**src/rtl/clkmon_if.sv**
```systemverilog
//==============================================================================
// clkmon_if : control/result bundle between test logic and the clkmon monitor.
// Rev 1.0
//==============================================================================
`default_nettype none

interface clkmon_if #(
  parameter int CNT_W = 16,
  parameter int WIN_W = 16
);
  logic             i_start;
  logic [WIN_W-1:0] i_win;
  logic [CNT_W-1:0] i_lo;
  logic [CNT_W-1:0] i_hi;
  logic             o_busy;
  logic             o_done;
  logic [CNT_W-1:0] o_cnt;
  logic             o_too_slow;
  logic             o_too_fast;
  logic             o_ovf;

  modport master (
    output i_start, i_win, i_lo, i_hi,
    input  o_busy, o_done, o_cnt, o_too_slow, o_too_fast, o_ovf
  );

  modport slave (
    input  i_start, i_win, i_lo, i_hi,
    output o_busy, o_done, o_cnt, o_too_slow, o_too_fast, o_ovf
  );
endinterface

`default_nettype wire

```
**src/rtl/clkmon.sv**
```systemverilog
//==============================================================================
// clkmon : counts rising edges of an async clock over a window of clk cycles
//          and flags too-slow/too-fast results. CLKMON_CONT_EN = continuous mode.
// Rev 1.0
//==============================================================================
`default_nettype none

module clkmon #(
  parameter int CNT_W       = 16,
  parameter int WIN_W       = 16,
  parameter int SYNC_STAGES = 2
) (
  input  wire logic clk,
  input  wire logic rst,
  input  wire logic i_clk_meas,
  clkmon_if.slave   bus
);

  typedef enum logic [1:0] {
    S_IDLE = 2'd0,
    S_ARM  = 2'd1,
    S_MEAS = 2'd2,
    S_DONE = 2'd3
  } state_t;

  state_t r_state;
  state_t w_next;

  logic [SYNC_STAGES-1:0] r_sync;
  logic                   r_prev;
  logic                   w_rise;
  logic                   w_accept;
  logic [WIN_W-1:0]       r_win_cnt;
  logic [CNT_W-1:0]       r_edge;
  logic                   r_ovf_acc;
  logic [CNT_W-1:0]       r_cnt;
  logic                   r_slow;
  logic                   r_fast;
  logic                   r_ovf;
  logic                   r_done;
`ifdef CLKMON_CONT_EN
  logic [WIN_W-1:0]       r_win_len;
`endif

  assign w_rise   = r_sync[SYNC_STAGES-1] & ~r_prev;
  assign w_accept = bus.i_start && (bus.i_win != '0);

  // prev always tracks sync_out, so the ARM cycle absorbs any pre-start level
  always_ff @(posedge clk) begin
    if (rst) begin
      r_sync <= '0;
      r_prev <= 1'b0;
    end else begin
      r_sync <= {r_sync[SYNC_STAGES-2:0], i_clk_meas};
      r_prev <= r_sync[SYNC_STAGES-1];
    end
  end

  always_ff @(posedge clk) begin
    if (rst) r_state <= S_IDLE;
    else     r_state <= w_next;
  end

  always_comb begin
    w_next = r_state;
    case (r_state)
      S_IDLE: if (w_accept) w_next = S_ARM;
      S_ARM:  w_next = S_MEAS;
      S_MEAS: if (r_win_cnt == WIN_W'(1)) w_next = S_DONE;
`ifdef CLKMON_CONT_EN
      S_DONE: w_next = bus.i_start ? S_ARM : S_IDLE;
`else
      S_DONE: w_next = S_IDLE;
`endif
      default: w_next = S_IDLE;
    endcase
  end

  always_ff @(posedge clk) begin
    if (rst) begin
      r_win_cnt <= '0;
      r_edge    <= '0;
      r_ovf_acc <= 1'b0;
      r_cnt     <= '0;
      r_slow    <= 1'b0;
      r_fast    <= 1'b0;
      r_ovf     <= 1'b0;
      r_done    <= 1'b0;
`ifdef CLKMON_CONT_EN
      r_win_len <= '0;
`endif
    end else begin
      r_done <= 1'b0;
      case (r_state)
        S_IDLE: begin
          if (w_accept) begin
            r_win_cnt <= bus.i_win;
            r_edge    <= '0;
            r_ovf_acc <= 1'b0;
`ifdef CLKMON_CONT_EN
            r_win_len <= bus.i_win;
`endif
          end
        end
        S_MEAS: begin
          r_win_cnt <= r_win_cnt - WIN_W'(1);
          if (w_rise) begin
            if (&r_edge) r_ovf_acc <= 1'b1;
            else         r_edge    <= r_edge + CNT_W'(1);
          end
        end
        S_DONE: begin
          r_cnt  <= r_edge;
          r_slow <= (r_edge < bus.i_lo);
          r_fast <= (r_edge > bus.i_hi);
          r_ovf  <= r_ovf_acc;
          r_done <= 1'b1;
`ifdef CLKMON_CONT_EN
          if (bus.i_start) begin
            r_win_cnt <= r_win_len;
            r_edge    <= '0;
            r_ovf_acc <= 1'b0;
          end
`endif
        end
        default: ;
      endcase
    end
  end

  assign bus.o_busy     = (r_state == S_ARM) || (r_state == S_MEAS);
  assign bus.o_done     = r_done;
  assign bus.o_cnt      = r_cnt;
  assign bus.o_too_slow = r_slow;
  assign bus.o_too_fast = r_fast;
  assign bus.o_ovf      = r_ovf;

endmodule

`default_nettype wire

```
**src/flat_wrapper.sv**
```systemverilog
// flat-port wrapper written by rule: the top's interface ports become plain ports
module clkmon_flat 
#(
  parameter int CNT_W       = 16,
  parameter int WIN_W       = 16,
  parameter int SYNC_STAGES = 2
)
  (clk, rst, i_clk_meas, bus_i_start, bus_i_win, bus_i_lo, bus_i_hi, bus_o_busy, bus_o_done, bus_o_cnt, bus_o_too_slow, bus_o_too_fast, bus_o_ovf);
  clkmon_if #(.CNT_W(CNT_W), .WIN_W(WIN_W)) bus_i ();
  input  wire logic clk;
  input  wire logic rst;
  input  wire logic i_clk_meas;
  input wire logic [$bits(bus_i.i_start)-1:0] bus_i_start;
  input wire logic [$bits(bus_i.i_win)-1:0] bus_i_win;
  input wire logic [$bits(bus_i.i_lo)-1:0] bus_i_lo;
  input wire logic [$bits(bus_i.i_hi)-1:0] bus_i_hi;
  output wire logic [$bits(bus_i.o_busy)-1:0] bus_o_busy;
  output wire logic [$bits(bus_i.o_done)-1:0] bus_o_done;
  output wire logic [$bits(bus_i.o_cnt)-1:0] bus_o_cnt;
  output wire logic [$bits(bus_i.o_too_slow)-1:0] bus_o_too_slow;
  output wire logic [$bits(bus_i.o_too_fast)-1:0] bus_o_too_fast;
  output wire logic [$bits(bus_i.o_ovf)-1:0] bus_o_ovf;
  assign bus_i.i_start = bus_i_start;
  assign bus_i.i_win = bus_i_win;
  assign bus_i.i_lo = bus_i_lo;
  assign bus_i.i_hi = bus_i_hi;
  assign bus_o_busy = bus_i.o_busy;
  assign bus_o_done = bus_i.o_done;
  assign bus_o_cnt = bus_i.o_cnt;
  assign bus_o_too_slow = bus_i.o_too_slow;
  assign bus_o_too_fast = bus_i.o_too_fast;
  assign bus_o_ovf = bus_i.o_ovf;
  clkmon #(.CNT_W(CNT_W), .WIN_W(WIN_W), .SYNC_STAGES(SYNC_STAGES)) u_core (.clk(clk), .rst(rst), .i_clk_meas(i_clk_meas), .bus(bus_i));
endmodule
```
**config.mk**
```make
export PLATFORM = ihp-sg13g2
export DESIGN_NAME = clkmon_flat
export DESIGN_NICKNAME = d
export VERILOG_FILES = /design/src/rtl/clkmon_if.sv /design/src/rtl/clkmon.sv /design/src/flat_wrapper.sv
export SDC_FILE = /design/constraint.sdc
export NUM_CORES = 1
export LEC_CHECK = 0
export BUFFER_PORTS_ARGS = -buffer_cell sg13g2_buf_4
export CORE_MARGIN = 20
export CORE_UTILIZATION = 60
export DETAILED_ROUTE_END_ITERATION = 6
export GPL_TIMING_DRIVEN = 0
export PLACE_DENSITY = 0.85
export SLEW_MARGIN = 20
export SYNTH_ARGS = -nofsm -noshare
export SYNTH_HDL_FRONTEND = slang
export SYNTH_SLANG_ARGS = --single-unit
```
**constraint.sdc**
```tcl
create_clock -name clk -period 4.05 [get_ports clk]
set_clock_uncertainty 0.2 [all_clocks]
set_input_delay 0.405 -clock clk [delete_from_list [all_inputs] [get_ports clk]]
set_output_delay 0.405 -clock clk [all_outputs]
set_load 0.1 [all_outputs]
```
==> results of run 1 <==
==> kinds of logic after synthesis <==
group	Yosys count
simple gates	224
compound gates	122
buf+inv	69
flops	58
xor+xnor	15
mux	2
other cells	1
==> synth_stat cells, drive strengths merged <==
master	n	share of area, %
a21o	8	1.4
a21oi	56	7.3
a221oi	15	3.1
a22oi	11	1.7
and2	10	1.3
and3	6	1.1
and4	4	0.82
buf	40	7.1
dfrbpq	58	40
inv	29	2.2
mux2	2	0.51
nand2	62	6.5
nand2b	28	3.7
nand3	11	1.4
nand3b	3	0.54
nand4	12	1.9
nor2	30	3.2
nor2b	22	2.8
nor3	16	2.3
nor4	14	2.6
o21ai	32	4.1
or2	2	0.26
or3	3	0.54
or4	1	0.21
tiehi	1	0.10
xnor2	9	1.9
xor2	6	1.2
==> state kept, by name (all words and copies together) (netlist names) <==
name                   cells
u_core.r_state             2
u_core.bus.o_cnt          16
u_core.r_prev              1
u_core.bus.o_ovf           1
u_core.r_sync              2
u_core.bus.o_too_fast      1
u_core.bus.o_too_slow      1
u_core.r_ovf_acc           1
u_core.r_edge             16
u_core.r_win_cnt          16
u_core.bus.o_done          1
==> worst paths after layout <==
path | startpoint | slack [ns] | endpoint | depth (start not counted)
hold / removal | i_clk_meas | 0.05 | u_core.r_sync[0] | 2
hold reg to reg | u_core.r_sync[1] | 0.07 | u_core.r_prev | 1
setup / recovery | u_core.r_state[1] | 1.99 | u_core.r_edge[14] | 10
setup reg to reg | u_core.r_state[1] | 1.99 | u_core.r_edge[14] | 10
==> per-stage QoR <==
stage / hold slack, ns / setup WS (ns)
after floorplan: 0.0464 / 2.53
after global routing: 0.0238 / 1.90
after CTS: 0.0371 / 2.05
after detailed placement: 0.0661 / 2.07
after global placement: 0.0498 / 2.22
final: 0.0487 / 1.99
==> cell usage in the layout, fill, tap and decap left out, types with 8 or more instances in the layout <==
cell type	Yosys	layout
sg13g2_a221oi_1	15	15
sg13g2_a21oi_1	54	54
sg13g2_o21ai_1	32	32
sg13g2_inv_1	29	35
sg13g2_nand2_1	60	60
sg13g2_buf_1	16	44
sg13g2_nand4_1	12	12
sg13g2_nor2b_1	22	22
sg13g2_a22oi_1	11	11
sg13g2_nand2b_1	27	27
sg13g2_xnor2_1	9	9
sg13g2_and2_1	10	10
sg13g2_a21o_1	8	8
sg13g2_nor3_1	14	14
sg13g2_buf_2	12	12
sg13g2_buf_4	3	75
sg13g2_nand3_1	11	11
sg13g2_nor2_1	28	28
sg13g2_tiehi	1	58
sg13g2_buf_8	8	24
sg13g2_nor4_1	11	11
sg13g2_dfrbpq_1	58	58
==> area by class of cell <==
cell class | instances | area (µm²) | share of cell area (%)
Sequential cell | 58 | 2840 | 31.1
Clock buffer | 17 | 392 | 4.29
Tie cell | 58 | 421 | 4.61
Inverter | 29 | 158 | 1.73
Timing Repair Buffer | 99 | 1230 | 13.5
Clock inverter | 6 | 32.7 | 0.358
Buffer | 40 | 503 | 5.50
Multi-Input combinational cell | 363 | 3550 | 38.9
==> metal layers <==
layer / GRT usage (%) / up-vias
Metal2: 27.7 / 1857
Metal1: - / 2037
Metal5: 0 / -
Metal4: 0.846 / 0
Metal3: 15.3 / 219
==> power by group <==
group | internal (µW) | switching (µW)
logic | 103 | 152
registers | 812 | 16.0
clock network | 301 | 170
total | 1220 | 339
==> impl_summary.md, run 1 <==
Run status
The run finished, with violations left. The final reports fail on fanout limit.

Final layout
Cells fill 82.9% of the core in the end. The final layout net count is 718. The post-route standard cell area excluding fillers is 9130 µm². The fraction of final layout cells sized beyond drive strength 1 is 18.5%. The number of antenna cells inserted is 0. The area growth from synthesis to layout is 29.3%.

The fill cell instance count of the final layout is 457. The final cell count without fillers is 670.

Synthesis
After synthesis, the mean cell area works out to 14.4 µm². The synthesized flop and latch total is 58. The synthesized netlist devotes between 10% and 20% of its cell area to compound gates. The mux contribution to synthesized area is 0.514%.

The post-synthesis share of cell area spent on xor and xnor gates is 3.08%. The post-synthesis cell area is about 7100 µm². After synthesis, the largest family of logic cells by area is simple AND/OR/NAND/NOR gates. The count of cell types in the netlist is 37. The synthesized instance count is 491.

The total number of yosys warnings is 1. The simple-gate portion of the synthesized area is between 20% and 30%. The share of synthesized area occupied by flip-flops and latches is 40.2%.

Clock tree
The TritonCTS clock tree is built. The number of H-tree levels is 4. The clock latency on the worst-skew pair is ~0.32 ns. The number of setup buffers added after CTS is 0. The number of buffers inserted for hold repair after clock tree synthesis is 0. The sink count of the clock tree is between 50 and 60.

Once the clock tree was built, the resizer swapped 0 gates to a different size. The clock transition at the registers of the reported paths is around 0.03 ns. The root buffer selected by CTS is sg13g2_buf_4.

The number of buffers on the longest clock path is 2. The clock buffer count from CTS is 17.

Floorplan
Row generation in the floorplan step produced 27 rows. The die is 148 µm tall. For this design the top-level I/O count stands at 73.

The overall die area is roughly 22000 µm². The starting density of the core is 64.1%. Across the placement rows, the number of tap cells is 0.

The die is 148 µm wide. After floorplanning, the core was sized to cover 11000 µm².

Timing
Setup repair after global routing left no endpoint under its margin. Setup violations remaining at the end of the flow were counted as 0. The number of pins with negative max-slew slack in the final report is 0. The minimum period implied by the final worst setup slack is 2.06 ns.

The number of endpoints with negative hold slack in the final report is 0. The transition time at the pin with the least slew margin is 0.331 ns. The upper clock frequency limit is 486 MHz.

The max-fanout violation count is 1. The worst pin sits at a relative slew slack of ~87%. Of the available clock period, the critical path in the final layout requires 50.8%. The total negative slack is 0 ns.

Job
The tool flagged a number of max-cap violations equal to 0.

Worst setup path
Data arrives at the worst endpoint at 2.04 ns. The worst setup path is of the flip-flop to flip-flop kind. The kind of cell with the highest combined delay on the critical path is buffers and inverters.

For this design, the slowest cell found on the critical path is sg13g2_nor3_2. The delay of the slowest critical-path stage is approximately 0.22 ns. STA classifies the critical path startpoint as a flip-flop. The worst-path maximum fanout is 8.

The required time at the worst-slack endpoint is 4.03 ns. The endpoint kind of the worst setup timing path is a flip-flop. The signal on the critical path passes through buf_8, buf_1, nor2b_1, buf_2, buf_1, a21oi_2, buf_1, nor3_2, nand3_1, a221oi_1. The buffering stage count on the worst path with inverters included is 5. The cell that appears most often on the critical path is sg13g2_buf_1.

Detailed routing
In the detailed route, the total length drawn on Metal4 is approximately 1400 µm. Routed signal wires occupy layers up through Metal4. The wire length on Metal2 is 8430 µm.

The first-pass iteration count of the detailed router is 5. The iteration-0 DRC count of the detailed router is 318. The routed design has 16900 µm of wire.

The number of vias per cell is 6.14. After detailed routing, the average wire length per cell comes to ~25 µm. The total number of vias is 4113. The total DRC errors in the routed layout is 0. The remaining number of nets flagged by the antenna check after routing is 0. The detailed-routed wire length on Metal3 is 7140 µm.

GRT
Global routing used 10.6% of the available tracks across all layers. Entering global routing, the biggest net connects 17 pins. The number of antenna violations at the first check in global routing is 0. The number of global-route vias before repair was 4039. The first global-routing pass estimated between 20000 and 30000 µm of wire. The total congestion overflow is 0.

Pwr
The leakage power figure is 0.182 µW. The power consumption is about 1600 µW. The worst supply voltage drop on vdd is 3.09 mV. Power spread over the standard cell area amounts to 170 nW/µm².

Placement
Summing all placed instances gives a cell area of 8710 µm². In this run, placement finished with an instance count of 647. The count of input and output buffers is 71. The placed wire-length estimate is roughly 14000 µm. Routability-driven placement finished with a final weighted congestion of 0.510.

Hold path
The min-delay analysis places its worst path in the category input pin to flip-flop.
Power figures use the tool's default switching activity.
==> run 2: changes to the inputs <==
- CORE_UTILIZATION: 60 -> 58
- PLACE_DENSITY: 0.85 -> 0.83
- clock period: 4.05 -> 1.95 ns (I/O delays scaled with it)
==> run 2 against run 1 <==
Net effect:
- the flow still finishes with violations (fanout limit)
- sequential cell count unchanged
- highest routed layer is now Metal5
- non-clock buffer count is 20 higher
- routed wire length up 3.8%
- critical endpoint is now u_core.r_edge[11]
- global-route usage is 0.22 points higher
==> impl_summary.md, run 2 (synthesis gave the netlist of run 1 again) <==
Run status
The run finished, with violations left. The checks that failed: fanout limit.

Placement
The standard cell area after detailed placement is 8710 µm² (unchanged). The global placer's final weighted congestion is 0.525 (+3.0%). The placed wire-length estimate came to 13600 µm (+0.50%).

The count of input and output buffers is 71 (unchanged).

Detailed routing
The total DRC errors in the routed layout was 0 (unchanged). The wire length on Metal2 is 8890 µm (+5.4%). The routed wirelength normalized by instance count is 25.5 µm (+0.76%). The total number of vias is 4206 (+2.3%). The detailed-routed wire length on Metal3 is 7340 µm (+2.8%). The number of vias per cell is 6.10 (-0.70%).

The remaining number of nets flagged by the antenna check after routing is 0 (unchanged). The wire length reported by the detailed router is 17600 µm (+3.8%). The length of routed Metal4 wiring is 1330 µm (-2.1%). The first-pass iteration count of the detailed router is 4 (-1).

The iteration-0 DRC count of the detailed router is 305 (-4.1%).

Pwr
The leakage power figure is 0.216 µW (+19%). The net switching component of the power came to 733 µW (+120%). The worst supply voltage drop on vdd was 4.89 mV (+58%). The internal power component is 2550 µW (+110%). The power density over cell area is 347 nW/µm² (+100%). The portion of total power attributed to combinational logic is 17.2% (+0.8 points). The switching share of power is 22.3% (+0.54 points). The sequential group share of total power came to 52.4% (-0.9 points). The clock network fraction of total power was 30.4% (about the same).

Job
The number of maximum-capacitance violations is 0 (unchanged).

Final layout
The post-route standard cell area excluding fillers came to 9460 µm² (+3.6%). The final layout net count is 738 (+2.8%). The library cell used most frequently in the layout, excluding fill and tap cells, is sg13g2_buf_4. The top cell types in the final layout, fill and taps aside, are sg13g2_buf_4 (75), sg13g2_nand2_1 (60), sg13g2_dfrbpq_1 (58), sg13g2_tiehi (58), sg13g2_a21oi_1 (54). The area growth from synthesis to final layout is 34.0%. The fraction of final layout cells sized beyond drive strength 1 is 18.7% (+0.19 points). The number of antenna cells inserted came to 0 (unchanged).

Timing
The transition time at the pin with the least slew margin is 0.312 ns (-0.0184 ns). The total negative slack is 0 ns (unchanged). The max-fanout violation count is 1 (unchanged). The upper clock frequency limit was 539 MHz (+11%). The number of failing setup endpoints in the final timing report is 0 (unchanged). The number of pins with negative max-slew slack in the final report is 0 (unchanged).

The headroom to the max-slew limit is 87.5% (+0.73 points). The share of the cycle needed by the critical path after routing is 95.1% (+44 points). The minimum period implied by the final worst setup slack came to 1.86 ns (-0.203 ns).

Setup repair after global routing left no endpoint under its margin. The post-route worst hold slack is 0.0125 ns (-0.0363 ns). The number of endpoints with negative hold slack in the final report is 0 (unchanged).

Floorplan
The starting density of the core was 60.7% (-3.4 points). The core area is 11600 µm² (+5.5%). The vertical die dimension is 150 µm (+1.2%). The number of placement rows is 28 (+3.7%). The die outline width was 150 µm (+1.2%). The tap cell instance count came to 0 (unchanged). The number of placed I/O pins was 73 (unchanged). The overall die area was 22600 µm² (+2.5%).

Worst setup path
The register-to-register setup slack is 0.09 ns (-1.90 ns). The data arrival time of the worst path is 1.84 ns (-0.20 ns). The nature of the critical path startpoint is a flip-flop. The worst-path maximum fanout is 8 (unchanged). STA classifies the critical path endpoint as a flip-flop.

The category of the critical setup timing path is flip-flop to flip-flop. The required time at the worst-slack endpoint was 1.94 ns (-2.09 ns).

Clock tree
The sink count of the clock tree is 58 (unchanged). The root buffer selected by CTS is sg13g2_buf_4. The clock buffer count from CTS is 17 (unchanged). The TritonCTS clock tree is built. The clock transition at the registers of the reported paths is 0.03 ns (about the same).

The clock latency on the worst-skew pair is 0.34 ns (+0.02 ns). The number of buffers on the longest clock path is 2 (unchanged). The number of H-tree levels is 4 (unchanged).

Hold path
The kind of path behind the tightest hold check is input pin to flip-flop.

GRT
The number of antenna violations at the first check in global routing was 0 (unchanged). The number of global-route vias before repair is 4082 (+1.1%). The total track usage is 10.8% (+0.22 points).

The global-route wire length before repair is 26900 µm (+2.4%). The largest net degree at the start of global routing came to 17 (unchanged). The total congestion overflow came to 0 (unchanged).
==> run 2: cell count changes in the layout (fill, tap and decap cells not counted), sizes merged <==
cell / previous run / this run
dlygate4sd3: 0 / 19
buf: 156 / 157
==> run 2: worst paths after layout <==
kind,to,cells after the start,from
setup reg to reg,u_core.r_edge[11],10,u_core.r_edge[2]
hold / removal,u_core.bus.o_too_slow,5,bus_i_lo[6]
hold reg to reg,u_core.r_sync[1],1,u_core.r_sync[0]
setup / recovery,u_core.r_edge[11],10,u_core.r_edge[2]
==> run 2: repair_timing <==
action                                  4_1_cts  5_1_grt
hold endpoints to repair                     18        0
setup buffers                                 0        1
endpoints found under the setup margin        2        8
hold buffers                                 20        0
resized for setup                             1        4
pin swaps                                     0        6
==> run 2: critical path, cell delays in order, from the launching register on <==
cell and delay, ns:
sg13g2_dfrbpq_1 0.22, sg13g2_buf_16 0.09, sg13g2_buf_1 0.19, sg13g2_and3_1 0.19, sg13g2_buf_8 0.08, sg13g2_and3_1 0.12
sg13g2_buf_8 0.09, sg13g2_nand2_2 0.06, sg13g2_nor3_2 0.18, sg13g2_nand2b_1 0.10, sg13g2_a221oi_1 0.18
==> run 2: cell type report <==
type / instances / area, µm²
clock inverter: 6 / 32.7
tie: 58 / 421
buffer: 40 / 503
inverter: 29 / 158
timing repair buffer: 119 / 1560
sequential: 58 / 2840
clock buffer: 17 / 392
fill: 453 / 2170
multi-input combinational: 363 / 3550
==> run 2: per-stage QoR <==
stage	setup WS (ns)	total power (µW)	instances	util (%)
after global routing	0.00699	3390	690	81.3
after CTS	0.0314	3270	690	81.3
final	0.0946	3280	690	81.3
after detailed placement	0.0151	2260	647	74.9
after floorplan	0.494	2060	548	-
after global placement	0.314	2220	619	73.1
==> run 2: per-layer routing <==
layer   vias to the layer above  global-route usage, %  share of wire, %
Metal1                     2084                      -                 -
Metal2                     1892                   27.9                51
Metal3                      224                   15.8                42
Metal4                        6                  0.952               7.5
Metal5                        -                      0             0.040
==> run 2: power groups by stage <==
stage | Sequential (µW) | Clock (µW) | Combinational, µW
3_3_place_gp | 1730 | 0 | 485
4_1_cts | 1720 | 1010 | 549
5_1_grt | 1720 | 1060 | 608
6_report | 1720 | 997 | 566
2_1_floorplan | 1730 | 0 | 327
3_5_place_dp | 1730 | 0 | 520
==> run 3: changes to the inputs <==
- CORE_MARGIN: 20 -> 25
- PLACE_DENSITY: 0.83 -> 0.79
==> run 3 against run 2 <==
Net effect:
- the flow still finishes with violations (fanout limit)
- global-route usage down 1.1 points
- count of clock-buffer cells in the layout unchanged
- sequential share of layout area down 0.13 points
- sequential cell count unchanged
- cell count up 0.43%
- routed wire length up 1.7%
- largest cell class unchanged
- die area up 14%
- cell area up 0.44%
- via count up 0.67%
- register-to-register slack better by 0.05 ns
==> impl_summary.md, run 3 (synthesis gave the netlist of run 1 again) <==
GRT
The global-route wire length before repair is 28300 µm (+5.3%). The total track usage is 9.69% (-1.1 points). The number of global-route vias before repair was 4199 (+2.9%). The largest net degree at the start of global routing was 17 (unchanged). The number of antenna violations at the first check in global routing is 0 (unchanged).

The total congestion overflow is 0 (unchanged).

Floorplan
The number of placed I/O pins is 73 (unchanged). The starting density of the core is 61.0% (+0.27 points). The core area was 11600 µm² (-0.44%). The die outline width came to 160 µm (+6.7%). The vertical die dimension is 160 µm (+6.7%). The overall die area came to 25700 µm² (+14%). The tap cell instance count came to 0 (unchanged). The number of placement rows is 28 (unchanged).

Worst setup path
The worst setup path is of the input pin to flip-flop kind. The last element of the critical path is u_core.r_win_cnt[7]. The worst reg-to-reg path cell count is 10 (unchanged). The nature of the critical path startpoint is an input pin. The worst-path maximum fanout is 8 (unchanged).

The slowest cell on the critical path is sg13g2_dlygate4sd3_1. The endpoint kind of the worst setup timing path is a flip-flop. In this run the critical register-to-register path is launched from u_core.r_edge[2]. The critical path startpoint is bus_i_win[11]. Traced cell by cell, the critical path runs through dlygate4sd3_1, buf_4, nor4_1, and4_1, nor3_1, buf_2, buf_1, a221oi_1, o21ai_1, inv_1. The required time at the worst-slack endpoint is 1.96 ns (+0.02 ns). The register-to-register setup slack is 0.14 ns (+0.05 ns).

The worst reg2reg path endpoint is u_core.r_edge[14]. The data arrival time of the worst path is 1.85 ns (about the same). The delay of the slowest critical-path stage is 0.37 ns (+0.15 ns).

Timing
The number of pins with negative max-slew slack in the final report is 0 (unchanged). The total negative slack is 0 ns (unchanged). The number of failing setup endpoints in the final timing report is 0 (unchanged). The headroom to the max-slew limit is 87.1% (-0.49 points). The post-layout worst setup margin is 0.106 ns (+0.0110 ns).

The share of the cycle needed by the critical path after routing is 94.6% (-0.57 points). The max-fanout violation count was 1 (unchanged). The transition time at the pin with the least slew margin came to 0.325 ns (+0.0123 ns). The post-route worst hold slack is 0.0206 ns (+0.00811 ns). The minimum period implied by the final worst setup slack was 1.84 ns (-0.0110 ns). The number of endpoints with negative hold slack in the final report was 0 (unchanged). The upper clock frequency limit is 542 MHz (+0.60%).

Setup repair after global routing left no endpoint under its margin.

Detailed routing
The routed wirelength normalized by instance count was 25.8 µm (+1.3%). The wire length reported by the detailed router came to 17900 µm (+1.7%). The number of vias per cell came to 6.11 (+0.23%). The iteration-0 DRC count of the detailed router is 372 (+22%). The first-pass iteration count of the detailed router is 5 (+1). The remaining number of nets flagged by the antenna check after routing is 0 (unchanged). The total DRC errors in the routed layout is 0 (unchanged). The total number of vias was 4234 (+0.67%).

Placement
The worst slack at placement is -0.0391 ns (-0.0542 ns). The count of input and output buffers came to 71 (unchanged). The global placer's final weighted congestion is 0.547 (+4.2%). The placed wire-length estimate is 13900 µm (+2.4%).

Job
The number of maximum-capacitance violations is 0 (unchanged).

Run status
The flow ran to the end, but the final reports show violations. The checks that failed: fanout limit.

Final layout
The most frequent standard cell in the layout excluding fill and tap cells is sg13g2_buf_4. The number of antenna cells inserted is 0 (unchanged). The top cell types in the final layout, fill and taps aside, are sg13g2_buf_4 (75), sg13g2_nand2_1 (60), sg13g2_dfrbpq_1 (58), sg13g2_tiehi (58), sg13g2_a21oi_1 (54). The area growth from synthesis to final layout is 34.6%. The fill cell instance count of the final layout is 475 (+4.9%). The final layout net count is 741 (+0.41%). The final cell utilization of the core came to 82.0% (+0.72 points). The fraction of final layout cells sized beyond drive strength 1 is 18.8% (+0.063 points).

Hold path
The tightest min-delay check is of the input pin to flip-flop type.

Clock tree
The tree is rooted in a sg13g2_buf_4. The clock latency on the worst-skew pair is 0.33 ns (about the same). The sink count of the clock tree is 58 (unchanged).

The number of buffers on the longest clock path was 2 (unchanged). The TritonCTS clock tree is built. The clock transition at the registers of the reported paths is 0.03 ns (about the same). The clock buffer count from CTS is 17 (unchanged). The number of H-tree levels is 4 (unchanged).

Pwr
The worst supply voltage drop on vdd is 5.22 mV (+6.8%). The power consumption is 3270 µW (-0.48%). The power density over cell area is 344 nW/µm² (-0.92%). The leakage power figure was 0.204 µW (-5.8%).
[run 3: worst min-delay path by stage]
stage | cells past startpoint | end | slack, ns | start
finish | 5 | u_core.bus.o_too_slow | 0.02 | bus_i_lo[11]
global placement | 1 | u_core.r_sync[1] | 0.05 | u_core.r_sync[0]
global route | 5 | u_core.bus.o_too_slow | 0.03 | bus_i_lo[11]
detailed placement | 1 | u_core.r_sync[1] | 0.06 | u_core.r_sync[0]
CTS | 5 | u_core.bus.o_too_slow | 0.005 | bus_i_lo[12]
floorplan | 1 | u_core.r_sync[1] | 0.05 | u_core.r_sync[0]
[run 3: area by class of cell]
cell class,instances,area (µm²),share of cell area (%)
clock inverters,6,32.7,0.344
clock buffers,17,392,4.12
multi-input cells,363,3550,37.4
repair buffers,122,1600,16.9
flip-flops and latches,58,2840,29.9
tie cells,58,421,4.43
inverters,29,158,1.66
plain buffers,40,503,5.29
[run 3: worst max-delay path: cells and delay by family]
| family | cells | cell delay (ns) |
|---|---|---|
| AO/OA/AOI/OAI | 2 | 0.28 |
| buffers and inverters | 5 | 0.75 |
| AND/OR/NAND/NOR | 3 | 0.64 |
[run 3: power breakdown]
part / total, µW / switching (µW) / internal, µW
clock: 981 / 355 / 626
combinational: 566 / 328 / 238
sequential: 1720 / 33.1 / 1690
total: 3270 / 716 / 2550
[run 3: what timing repair did]
item                                    in CTS  in global routing
hold buffers                                21                  0
setup buffers                                0                  2
gates cloned                                 0                  0
endpoints found under the setup margin       3                 15
pin swaps                                    0                  1
hold endpoints to repair                    19                  0
resized for setup                            2                  4
[run 3: metrics by stage]
step           area [µm²]  instances
2_1_floorplan        7480        548
3_3_place_gp         8510        619
3_5_place_dp         8710        647
4_1_cts              9480        691
5_1_grt              9500        693
6_report             9500        693
[run 3: metal layers]
| layer | routed length, µm | vias to the layer above | track usage (%) |
|---|---|---|---|
| Metal5 | 44 | - | 0 |
| Metal4 | 1450 | 4 | 0.663 |
| Metal3 | 7330 | 235 | 13.8 |
| Metal2 | 9050 | 1907 | 25.7 |
| Metal1 | - | 2088 | - |
